$ cat config.mk
export PLATFORM = asap7
export DESIGN_NAME = scalar_mult_ctrl
export DESIGN_NICKNAME = d
export VERILOG_FILES = /design/src/rtl/scalar_mult_ctrl_pkg.sv /design/src/rtl/scalar_mult_ctrl_point_operation.sv /design/src/rtl/scalar_mult_ctrl.sv
export SDC_FILE = /design/constraint.sdc
export NUM_CORES = 2
export LEC_CHECK = 0
export ABC_AREA = 1
export BUFFER_PORTS_ARGS = -buffer_cell BUFx2_ASAP7_75t_R
export CORE_ASPECT_RATIO = 1.2
export CORE_MARGIN = 1.5
export CORE_UTILIZATION = 55
export CORNER = BC
export DETAILED_ROUTE_END_ITERATION = 7
export PLACE_DENSITY = 0.8
export SYNTH_ARGS = -nofsm -noshare
export SYNTH_HDL_FRONTEND = slang
export SYNTH_SLANG_ARGS = --single-unit
$ cat constraint.sdc
# times in ps, capacitances in fF
create_clock -name clk -period 7290 [get_ports clk]
set_input_delay 729 -clock clk [delete_from_list [all_inputs] [get_ports clk]]
set_output_delay 729 -clock clk [all_outputs]
set_load 0.5 [all_outputs]
$ cat src/rtl/scalar_mult_ctrl_pkg.sv
// Shared widths, FSM encodings and modular helpers for the scalar-multiply slice.
// MAX_BITS is the operand width; the 8-bit default covers the small test curves.
package scalar_mult_ctrl_pkg;

   localparam int MAX_BITS = 8;
   localparam int IDX_W    = 8;

   typedef enum logic [2:0] {
      S_IDLE,
      S_SCAN,
      S_DBL_GO,
      S_DBL_WAIT,
      S_ADD_GO,
      S_ADD_WAIT,
      S_DONE
   } ctrl_state_t;

   typedef enum logic [1:0] {
      P_IDLE,
      P_INV,
      P_RES
   } pop_state_t;

   // All helpers assume both operands are already reduced below p.
   function automatic logic [MAX_BITS-1:0] mod_add(input logic [MAX_BITS-1:0] a,
                                                   input logic [MAX_BITS-1:0] b,
                                                   input logic [MAX_BITS-1:0] p);
      logic [MAX_BITS:0] s;
      s = {1'b0, a} + {1'b0, b};
      if (s >= {1'b0, p}) s = s - {1'b0, p};
      return MAX_BITS'(s);
   endfunction

   function automatic logic [MAX_BITS-1:0] mod_sub(input logic [MAX_BITS-1:0] a,
                                                   input logic [MAX_BITS-1:0] b,
                                                   input logic [MAX_BITS-1:0] p);
      logic [MAX_BITS:0] d;
      if (a >= b) d = {1'b0, a} - {1'b0, b};
      else        d = {1'b0, a} + {1'b0, p} - {1'b0, b};
      return MAX_BITS'(d);
   endfunction

   function automatic logic [MAX_BITS-1:0] mod_mul(input logic [MAX_BITS-1:0] a,
                                                   input logic [MAX_BITS-1:0] b,
                                                   input logic [MAX_BITS-1:0] p);
      logic [2*MAX_BITS-1:0] prod;
      logic [2*MAX_BITS-1:0] m;
      prod = {{MAX_BITS{1'b0}}, a} * {{MAX_BITS{1'b0}}, b};
      if (p == '0) m = '0;
      else         m = prod % {{MAX_BITS{1'b0}}, p};
      return MAX_BITS'(m);
   endfunction

endpackage

$ cat src/rtl/scalar_mult_ctrl_point_operation.sv
// Affine point add / double mod p. Lambda's denominator is inverted by a
// one-candidate-per-cycle search, so latency varies with the operands.
module point_operation
   import scalar_mult_ctrl_pkg::*;
(
   input  logic                clk,
   input  logic                rst,
   input  logic                i_add_start,
   input  logic                i_double_start,
   input  logic [MAX_BITS-1:0] i_a,
   input  logic [MAX_BITS-1:0] i_p,
   input  logic [MAX_BITS-1:0] i_x1,
   input  logic [MAX_BITS-1:0] i_y1,
   input  logic [MAX_BITS-1:0] i_x2,
   input  logic [MAX_BITS-1:0] i_y2,
   output logic                o_finish,
   output logic [MAX_BITS-1:0] o_result_x,
   output logic [MAX_BITS-1:0] o_result_y
);

   pop_state_t          r_state, w_state_next;
   logic [MAX_BITS-1:0] r_p, r_x1, r_y1, r_x2, r_num, r_den, r_t, r_lam, r_rx, r_ry;
   logic                r_finish;
   logic                w_start, w_hit, w_giveup;
   logic [MAX_BITS-1:0] w_sq, w_num, w_den, w_x3, w_y3;

   assign w_start  = i_add_start | i_double_start;
   assign w_sq     = mod_mul(i_x1, i_x1, i_p);
   assign w_num    = i_double_start ? mod_add(mod_add(w_sq, w_sq, i_p), mod_add(w_sq, i_a, i_p), i_p)
                                    : mod_sub(i_y2, i_y1, i_p);
   assign w_den    = i_double_start ? mod_add(i_y1, i_y1, i_p) : mod_sub(i_x2, i_x1, i_p);
   assign w_hit    = (mod_mul(r_den, r_t, r_p) == MAX_BITS'(1));
   // A zero denominator never hits; give up at p-1 so the unit always finishes.
   assign w_giveup = (r_t >= r_p - MAX_BITS'(1));
   assign w_x3     = mod_sub(mod_sub(mod_mul(r_lam, r_lam, r_p), r_x1, r_p), r_x2, r_p);
   assign w_y3     = mod_sub(mod_mul(r_lam, mod_sub(r_x1, w_x3, r_p), r_p), r_y1, r_p);

   always_ff @(posedge clk or negedge rst) begin
      if (!rst) r_state <= P_IDLE;
      else      r_state <= w_state_next;
   end

   always_comb begin
      w_state_next = r_state;
      case (r_state)
         P_IDLE:  if (w_start) w_state_next = P_INV;
         P_INV:   if (w_hit || w_giveup) w_state_next = P_RES;
         P_RES:   w_state_next = P_IDLE;
         default: w_state_next = P_IDLE;
      endcase
   end

   always_ff @(posedge clk or negedge rst) begin
      if (!rst) begin
         r_p      <= '0;
         r_x1     <= '0;
         r_y1     <= '0;
         r_x2     <= '0;
         r_num    <= '0;
         r_den    <= '0;
         r_t      <= '0;
         r_lam    <= '0;
         r_rx     <= '0;
         r_ry     <= '0;
         r_finish <= 1'b0;
      end else begin
         r_finish <= 1'b0;
         case (r_state)
            P_IDLE: if (w_start) begin
               r_p   <= i_p;
               r_x1  <= i_x1;
               r_y1  <= i_y1;
               r_x2  <= i_double_start ? i_x1 : i_x2;
               r_num <= w_num;
               r_den <= w_den;
               r_t   <= MAX_BITS'(1);
            end
            P_INV: begin
               if (w_hit)         r_lam <= mod_mul(r_num, r_t, r_p);
               else if (w_giveup) r_lam <= '0;
               else               r_t   <= r_t + MAX_BITS'(1);
            end
            P_RES: begin
               r_rx     <= w_x3;
               r_ry     <= w_y3;
               r_finish <= 1'b1;
            end
            default: ;
         endcase
      end
   end

   assign o_finish   = r_finish;
   assign o_result_x = r_rx;
   assign o_result_y = r_ry;

endmodule

$ cat src/rtl/scalar_mult_ctrl.sv
// Left-to-right double-and-add controller around point_operation; the point at
// infinity is tracked here because point_operation cannot represent it.
module scalar_mult_ctrl
   import scalar_mult_ctrl_pkg::*;
#(
   parameter int IDX_W = scalar_mult_ctrl_pkg::IDX_W
)(
   input  logic                clk,
   input  logic                rst,
   input  logic                i_start,
   input  logic [MAX_BITS-1:0] i_k,
   input  logic [MAX_BITS-1:0] i_a,
   input  logic [MAX_BITS-1:0] i_p,
   input  logic [MAX_BITS-1:0] i_px,
   input  logic [MAX_BITS-1:0] i_py,
   output logic                o_busy,
   output logic                o_finish,
   output logic [MAX_BITS-1:0] o_x,
   output logic [MAX_BITS-1:0] o_y,
   output logic                o_inf
);

   ctrl_state_t         r_state, w_state_next;
   logic [MAX_BITS-1:0] r_k, r_a, r_p, r_px, r_py, r_rx, r_ry, r_x, r_y;
   logic [IDX_W-1:0]    r_idx;
   logic                r_inf, r_o_inf;
   logic                w_kbit, w_idx_zero, w_add_phase;
   logic                w_load, w_dec, w_set_p, w_cap, w_done;
   logic                w_add_start, w_dbl_start, w_po_finish;
   logic [MAX_BITS-1:0] w_x2, w_y2, w_res_x, w_res_y;

   assign w_kbit      = |(r_k & (MAX_BITS'(1) << r_idx));
   assign w_idx_zero  = (r_idx == '0);
   assign w_add_phase = (r_state == S_ADD_GO) || (r_state == S_ADD_WAIT);
   assign w_dbl_start = (r_state == S_DBL_GO);
   assign w_add_start = (r_state == S_ADD_GO);
   // Operands come only from latched registers and stay put through the WAIT states.
   assign w_x2        = w_add_phase ? r_px : r_rx;
   assign w_y2        = w_add_phase ? r_py : r_ry;

   always_ff @(posedge clk or negedge rst) begin
      if (!rst) r_state <= S_IDLE;
      else      r_state <= w_state_next;
   end

   always_comb begin
      w_state_next = r_state;
      w_load       = 1'b0;
      w_dec        = 1'b0;
      w_set_p      = 1'b0;
      w_cap        = 1'b0;
      w_done       = 1'b0;
      case (r_state)
         S_IDLE: if (i_start) begin
            w_load       = 1'b1;
            w_state_next = S_SCAN;
         end
         S_SCAN: begin
            w_set_p = w_kbit;
            if (w_idx_zero) begin
               w_done       = 1'b1;
               w_state_next = S_DONE;
            end else begin
               w_dec = 1'b1;
               if (w_kbit) w_state_next = S_DBL_GO;
            end
         end
         S_DBL_GO: w_state_next = S_DBL_WAIT;
         S_DBL_WAIT: if (w_po_finish) begin
            w_cap = 1'b1;
            if (w_kbit) begin
               w_state_next = S_ADD_GO;
            end else if (w_idx_zero) begin
               w_done       = 1'b1;
               w_state_next = S_DONE;
            end else begin
               w_dec        = 1'b1;
               w_state_next = S_DBL_GO;
            end
         end
         S_ADD_GO: w_state_next = S_ADD_WAIT;
         S_ADD_WAIT: if (w_po_finish) begin
            w_cap = 1'b1;
            if (w_idx_zero) begin
               w_done       = 1'b1;
               w_state_next = S_DONE;
            end else begin
               w_dec        = 1'b1;
               w_state_next = S_DBL_GO;
            end
         end
         S_DONE:  w_state_next = S_IDLE;
         default: w_state_next = S_IDLE;
      endcase
   end

   always_ff @(posedge clk or negedge rst) begin
      if (!rst) begin
         r_k     <= '0;
         r_a     <= '0;
         r_p     <= '0;
         r_px    <= '0;
         r_py    <= '0;
         r_rx    <= '0;
         r_ry    <= '0;
         r_idx   <= '0;
         r_inf   <= 1'b0;
         r_x     <= '0;
         r_y     <= '0;
         r_o_inf <= 1'b0;
      end else begin
         if (w_load) begin
            r_k   <= i_k;
            r_a   <= i_a;
            r_p   <= i_p;
            r_px  <= i_px;
            r_py  <= i_py;
            r_idx <= IDX_W'(MAX_BITS - 1);
            r_inf <= 1'b1;
         end
         if (w_dec) r_idx <= r_idx - IDX_W'(1);
         if (w_set_p) begin
            r_rx  <= r_px;
            r_ry  <= r_py;
            r_inf <= 1'b0;
         end
         if (w_cap) begin
            r_rx <= w_res_x;
            r_ry <= w_res_y;
         end
         // Result registers load on the way into DONE so they are valid with o_finish.
         if (w_done) begin
            if (w_cap) begin
               r_x     <= w_res_x;
               r_y     <= w_res_y;
               r_o_inf <= 1'b0;
            end else if (w_set_p) begin
               r_x     <= r_px;
               r_y     <= r_py;
               r_o_inf <= 1'b0;
            end else begin
               r_x     <= '0;
               r_y     <= '0;
               r_o_inf <= r_inf;
            end
         end
      end
   end

   point_operation u_point_operation (
      .clk            (clk),
      .rst            (rst),
      .i_add_start    (w_add_start),
      .i_double_start (w_dbl_start),
      .i_a            (r_a),
      .i_p            (r_p),
      .i_x1           (r_rx),
      .i_y1           (r_ry),
      .i_x2           (w_x2),
      .i_y2           (w_y2),
      .o_finish       (w_po_finish),
      .o_result_x     (w_res_x),
      .o_result_y     (w_res_y)
   );

   assign o_busy   = (r_state != S_IDLE) && (r_state != S_DONE);
   assign o_finish = (r_state == S_DONE);
   assign o_x      = r_x;
   assign o_y      = r_y;
   assign o_inf    = r_o_inf;

endmodule

# Word-level counts from Yosys, hierarchy flattened

Index checks and enable logic that the tools add are counted.

Flip-flop bits (word level): 168
Bits of input ports: 43
Output and inout bits: 19
Word-level logic and storage cells: 184

Add/subtract/negate cells: 29
Multipliers: 5
Div/mod/pow operators: 5
Magnitude comparators: 11
Equality and inequality tests: 18
Shift-type cells: 1
Multiplexer cells: 67
Bitwise operators: 2
Reductions and logical operators: 21

Operators by type and width:

| cell                                                                  | number |
|---|---|
| 8-bit 2-to-1 mux                                                      | 35 |
| 8-bit subtractor                                                      | 16 |
| 16-bit by 8-bit modulo with 16-bit output                             | 5 |
| 8-bit by 8-bit multiplier with 16-bit output                          | 5 |
| 8-bit >= comparator                                                   | 7 |
| 8-bit adder                                                           | 6 |
| 8-bit by 8-bit adder with 9-bit output                                | 4 |
| 9-bit by 8-bit >= comparator with 1-bit output                        | 4 |
| 8-bit zero test                                                       | 3 |
| 3-bit 2-to-1 mux                                                      | 7 |
| 1-bit 2-to-1 mux                                                      | 18 |
| 3-bit one-hot mux with 6 select lines                                 | 1 |
| 8-bit one-hot mux with 2 select lines                                 | 1 |
| 8-bit by 1-bit subtractor with 8-bit output, second input constant    | 2 |
| 2-bit nonzero test                                                    | 5 |
| 3-bit equality test, second input constant                            | 3 |
| 8-bit by 1-bit adder with 8-bit output, second input constant         | 1 |
| 8-bit bitwise AND                                                     | 1 |
| 8-bit by 1-bit equality test with 1-bit output, second input constant | 1 |
| 2-bit by 1-bit != test with 1-bit output, second input constant       | 4 |
| 4-bit AND reduction                                                   | 2 |
| 8-bit OR reduction                                                    | 1 |
| 1-bit by 8-bit left shift with 8-bit output, first input constant     | 1 |
| 3-bit by 2-bit equality test with 1-bit output, second input constant | 2 |
| other kinds (16)                                                      | 24 |

# Logic depth before layout (Yosys ltp)

Word-level depth: 17
Gate-level depth with buffers: 324
Mapped depth without buffers: 308

# By module

Synthesis repeated with hierarchy kept, for this count alone.

Cells, all modules: 9393
Area total of the unflattened synthesis: 1011.444 µm²

By module, submodules not included:

| module           | times used | cells each | area each (µm²) | seq. area each (µm²) |
|---|---|---|---|---|
| point_operation  | 1          | 8896       | 942.582         | 31.464 |
| scalar_mult_ctrl | 1          | 497        | 68.861          | 32.222 |

# Worst setup path after synthesis

OpenSTA, ideal clock, no wires.

Path kind: register -> register
From: reg u_point_operation.r_lam[2]
To: reg u_point_operation.r_ry[7], in the netlist u_point_operation.o_result_y[7]
Library setup time: 15.1 ps
Data arrival time: 5839.4 ps
Data required time: 7274.9 ps
Setup slack: 1435.5 ps
Stages on the path, launching flop included: 293
Path buffers: 17
Clock period less this slack: 5854.5 ps
Cell sequence: DFFASRHQNx1 > BUFx2 > NOR2x1 > INVx1 > FAx1 > FAx1 > INVx1 > FAx1 > INVx1 > FAx1 > AND2x2 > OR4x1 > OAI21x1 > AOI21x1 > OAI21x1 > XNOR2x2 > AND2x2 > INVx1 > [257 not listed] > NOR3x1 > OAI21x1 > AOI21x1 > NOR2x2 > OAI21x1 > NOR2x1 > FAx1 > FAx1 > FAx1 > INVx1 > OAI21x1 > AOI21x1 > NAND2x1 > AO21x1 > XOR2x2 > XNOR2x2 > AO21x1 > OAI21x1

Longest elaborated chain between the ends: 17
Elaborated cells on any way between the ends: 25
Classes of those cells: add/sub: 11; mul: 2; div: 2; order compare: 4; mux: 6

RTL lines:

| what                                           | line                                   | RTL |
|---|---|---|
| start, declared                                | scalar_mult_ctrl_point_operation.sv:22 | `logic [MAX_BITS-1:0] r_p, r_x1, r_y1, r_x2, r_num, r_den, r_t, r_lam, r_rx, r_ry;` |
| start signal, assigned                         | scalar_mult_ctrl_point_operation.sv:79 | `if (w_hit) r_lam <= mod_mul(r_num, r_t, r_p);` |
| 8-bit by 8-bit multiplier with 16-bit output   | scalar_mult_ctrl_pkg.sv:48             | `prod = {{MAX_BITS{1'b0}}, a} * {{MAX_BITS{1'b0}}, b};` |
| 16-bit by 8-bit modulo with 16-bit output      | scalar_mult_ctrl_pkg.sv:50             | `else m = prod % {{MAX_BITS{1'b0}}, p};` |
| 8-bit 2-to-1 mux                               | scalar_mult_ctrl_pkg.sv:49             | `if (p == '0) m = '0;` |
| 8-bit adder                                    | scalar_mult_ctrl_pkg.sv:39             | `else d = {1'b0, a} + {1'b0, p} - {1'b0, b};` |
| 8-bit subtractor                               | scalar_mult_ctrl_pkg.sv:39             |  |
| 8-bit 2-to-1 mux                               | scalar_mult_ctrl_pkg.sv:38             | `if (a >= b) d = {1'b0, a} - {1'b0, b};` |
| 8-bit adder                                    | scalar_mult_ctrl_pkg.sv:39             |  |
| 8-bit subtractor                               | scalar_mult_ctrl_pkg.sv:39             |  |
| 8-bit 2-to-1 mux                               | scalar_mult_ctrl_pkg.sv:38             |  |
| 8-bit subtractor, or another cell as far along | scalar_mult_ctrl_pkg.sv:39             |  |
| 8-bit 2-to-1 mux                               | scalar_mult_ctrl_pkg.sv:38             |  |
| 8-bit by 8-bit multiplier with 16-bit output * | scalar_mult_ctrl_pkg.sv:48             |  |
| 16-bit by 8-bit modulo with 16-bit output *    | scalar_mult_ctrl_pkg.sv:50             |  |
| 8-bit 2-to-1 mux *                             | scalar_mult_ctrl_pkg.sv:49             |  |
| 8-bit adder                                    | scalar_mult_ctrl_pkg.sv:39             |  |
| 8-bit subtractor                               | scalar_mult_ctrl_pkg.sv:39             |  |
| 8-bit 2-to-1 mux *                             | scalar_mult_ctrl_pkg.sv:38             |  |
| end signal, assigned                           | scalar_mult_ctrl_point_operation.sv:85 | `r_ry <= w_y3;` |
| end, declared                                  | scalar_mult_ctrl_point_operation.sv:22 |  |

Every way passes the cells marked *; elsewhere a longest branch is shown, timed or not.
A chain may end at the register's enable or synchronous reset.

# Final worst setup path

From: reg u_point_operation.r_lam[3]
To: reg u_point_operation.r_ry[7], in the netlist u_point_operation.o_result_y[7]

Same word-level chain as after synthesis.

==> qor.txt <==
Status = completed
Hold buffers post-CTS = 0
CP max stage delay = 88 ps
Post-synthesis xor/xnor area fraction = 11.6%
Total Neg Setup Slack = 0 ps
PortBufs = 61
Complex-gate fraction of the synthesized area = 25.9%
Share of cells above drive strength 1 = 24.7%
Pre-CTS setup slack = 363 ps
Final GP Congestion = 0.642
ANT nets after route = 0
Global-route usage over all layers = 12.9%
Tcrit/Tclk final = 96.6%
Area grow syn2layout = -0.627%
Adder-cell share of the synthesized area = 7.49%
Sequential fraction of the synthesis area = 6.46%
Total core area = 0.00178 mm²
P per Cell Area = 77.2 mW/mm²
CP endpoint kind = flop
Global-route wire length before repair = 35000 µm
Slew Limit Fails = 0
Synth cell types = 64
#FFs+latches synth = 168
Crit path time final = 7040 ps
Startpoint Class = flop
Ant. Diodes = 0
Post-DP HPWL = 18500 µm
Worst skew pair latency = 59 ps
Non-filler cells, final = 9472
DR WL M3 = 12600 µm
Filler Cell Count = 8929
Worst Hold Class = flop to flop
Fin Clk Skew = 12.0 ps
Die H = 49.4 µm
Multi-input gate area = 810 µm²
Worst slew margin = 16.3%
M2 WL = 6880 µm
Slowest CP cell = NOR2x1
RSZ-0062 raised after global routing = false
M4 WL = 2260 µm
CTS-repair resized insts = 0
Post-CTS Setup Repair Bufs = 0
Fin nets = 9401
Critical path class = flop to flop
CTS Buf Count = 17
Maximum fanout along the worst path = 21
Yosys warns = 1
GR Overflow Total = 0
DRT iter0 DRCs = 1400
Simple-gate share of the synthesized area = 37.2%
Starting density of the core = 55.3%
Worst-Margin Slew = 268 ps
Largest family of logic cells by synthesized area = simple AND/OR/NAND/NOR gates
Vias in the first global route = 68800
Storage element area = 63.7 µm²
Fmax = 142 MHz
Drt total wl = 22500 µm
Die Area = 0.00206 mm²
Top Ports = 62
Most common cell on crit path = OAI21x1
Clk buf depth = 2
Vias per std cell = 7.77
Synth Flop Type = DFFASRHQNx1
Overall power = 75.7 µW
Cells after Synth = 9066
Die span in x = 41.7 µm
WP data required = 7326 ps
WP data arrival = 7076 ps
Syn Area/Cell = 0.109 µm²
Clock transition at path regs = 13 ps
Core Rows = 171
CTS tree = built
Vias = 73600
Final Hold Viols = 0
WL/cell = 2.38 µm
H-Tree Depth = 4
DR pass1 iterations = 7
Ys async rst share = 100%
Largest net degree at the start of global routing = 101
Leakage = 0.766 µW
Number of max-cap violations = 0
Placed Cells = 9440
Syn Std Cell Area = 986 µm²
VDD IR-drop max = 0.253 mV
Root Buffer = BUFx16f
Final setup viols = 0
Final setup margin = 250 ps
Residual DRC = 0
CTS Sinks = 168
metal layers:
metal | track usage (%) | vias to the layer above | part of all wire, %
M1 | - | 27900 | -
M2 | 26.5 | 40800 | 31
M3 | 30.8 | 4495 | 56
M4 | 1.30 | 439 | 10
M5 | 2.86 | 6 | 3.4
M6 | 0 | 4 | 0.0044
M7 | 0.0643 | - | 0.062
critical path, delay by kind of cell (launching register included):
family,cells,cell delay (ps)
simple gates,118,2715
compound gates,83,2107
fa+ha+maj,35,1159
buf+inv,37,598
xor+xnor,8,207
flops,1,88
worst paths after layout:
| path | slack (ps) | depth (start not counted) | startpoint | endpoint |
|---|---|---|---|---|
| min reg2reg | 40 | 1 | r_inf$_DFFE_PN0P_ | r_inf$_DFFE_PN0P_ |
| max reg2reg | 250 | 281 | u_point_operation.r_lam[3]$_DFFE_PN0P_ | u_point_operation.o_result_y[7]$_DFFE_PN0P_ |
| min | 40 | 1 | r_inf$_DFFE_PN0P_ | r_inf$_DFFE_PN0P_ |
| max in group asynchronous | 6423 | 2 | rst | u_point_operation.r_t[6]$_DFFE_PN0P_ |
| max | 250 | 281 | u_point_operation.r_lam[3]$_DFFE_PN0P_ | u_point_operation.o_result_y[7]$_DFFE_PN0P_ |
| min in group asynchronous | 697 | 1 | rst | o_x[7]$_DFFE_PN0P_ |
kinds of logic after synthesis:
kind of cell | after synthesis
adders and majority gates | 381
buffers and inverters | 1790
AOI/OAI and AO/OA | 2322
DFF | 168
other | 1
and+or+nand+nor | 3694
xor gates and xnor gates | 710
final cells by class:
type | instances | area share [%]
Multi-Input combinational cell | 7107 | 82.6
Sequential cell | 168 | 6.50
Tap cell | 428 | 1.27
Tie cell | 168 | 0.750
Clock inverter | 15 | 0.437
Clock buffer | 17 | 0.747
Timing Repair Buffer | 107 | 0.931
Inverter | 1462 | 6.72
cell usage after synthesis, drive strengths merged (54+ instances only):
cell type  instances  share of area [%]
AND2             537                4.9
NAND3            188                3.2
XNOR2            117                1.9
FA               327                6.8
AOI21            623                7.4
OR2               63               0.56
AO21             596                5.3
OAI21            626                7.4
AND3             261                2.3
NAND2           1088                 11
XOR2             593                9.6
BUF              328                4.7
MAJ               54               0.72
NOR3             112                1.9
OA21             257                2.7
INV             1461                6.6
NOR2            1386                 13
DFFASRHQN        168                6.5
cells in the final DEF (no fill, tap or decap), types with 35 or more instances in the layout:
cell type    Yosys  final
AO32x1          35     35
FAx1           327    327
OR2x2           63     63
NAND2x2        170    170
INVx2           67     67
NOR2x1        1256   1256
AND2x2         522    522
NOR3x1         106    106
OAI21x1        626    626
AO21x1         574    574
AO221x1         53     53
AND3x1         253    253
INVx1         1382   1379
NAND3x1        178    178
AOI21x1        623    623
OA211x2         40     40
OA21x2         257    257
XOR2x2         588    588
TIEHIx1          1    168
NAND2x1        918    918
BUFx3            9     38
BUFx2          137     60
MAJx2           54     54
XNOR2x2        114    114
DFFASRHQNx1    168    168
NOR2x2         130    130
where the power goes:
part	total [µW]	internal (µW)	switching (µW)
Clock	53.5	33.4	20.1
Sequential	19.3	19.2	0
Combinational	2.97	0.425	1.81
per-stage QoR:
| step | hold slack [ps] | util (%) | area, µm² |
|---|---|---|---|
| 3_5_place_dp | 39.9 | 54.3 | 969 |
| 6_report | 40.3 | 55.0 | 980 |
| 2_1_floorplan | 38.1 | - | 994 |
| 3_3_place_gp | 39.1 | 54.3 | 968 |
| 4_1_cts | 40.2 | 55.0 | 980 |
| 5_1_grt | 41.7 | 55.0 | 980 |
Power figures use the tool's default switching activity.
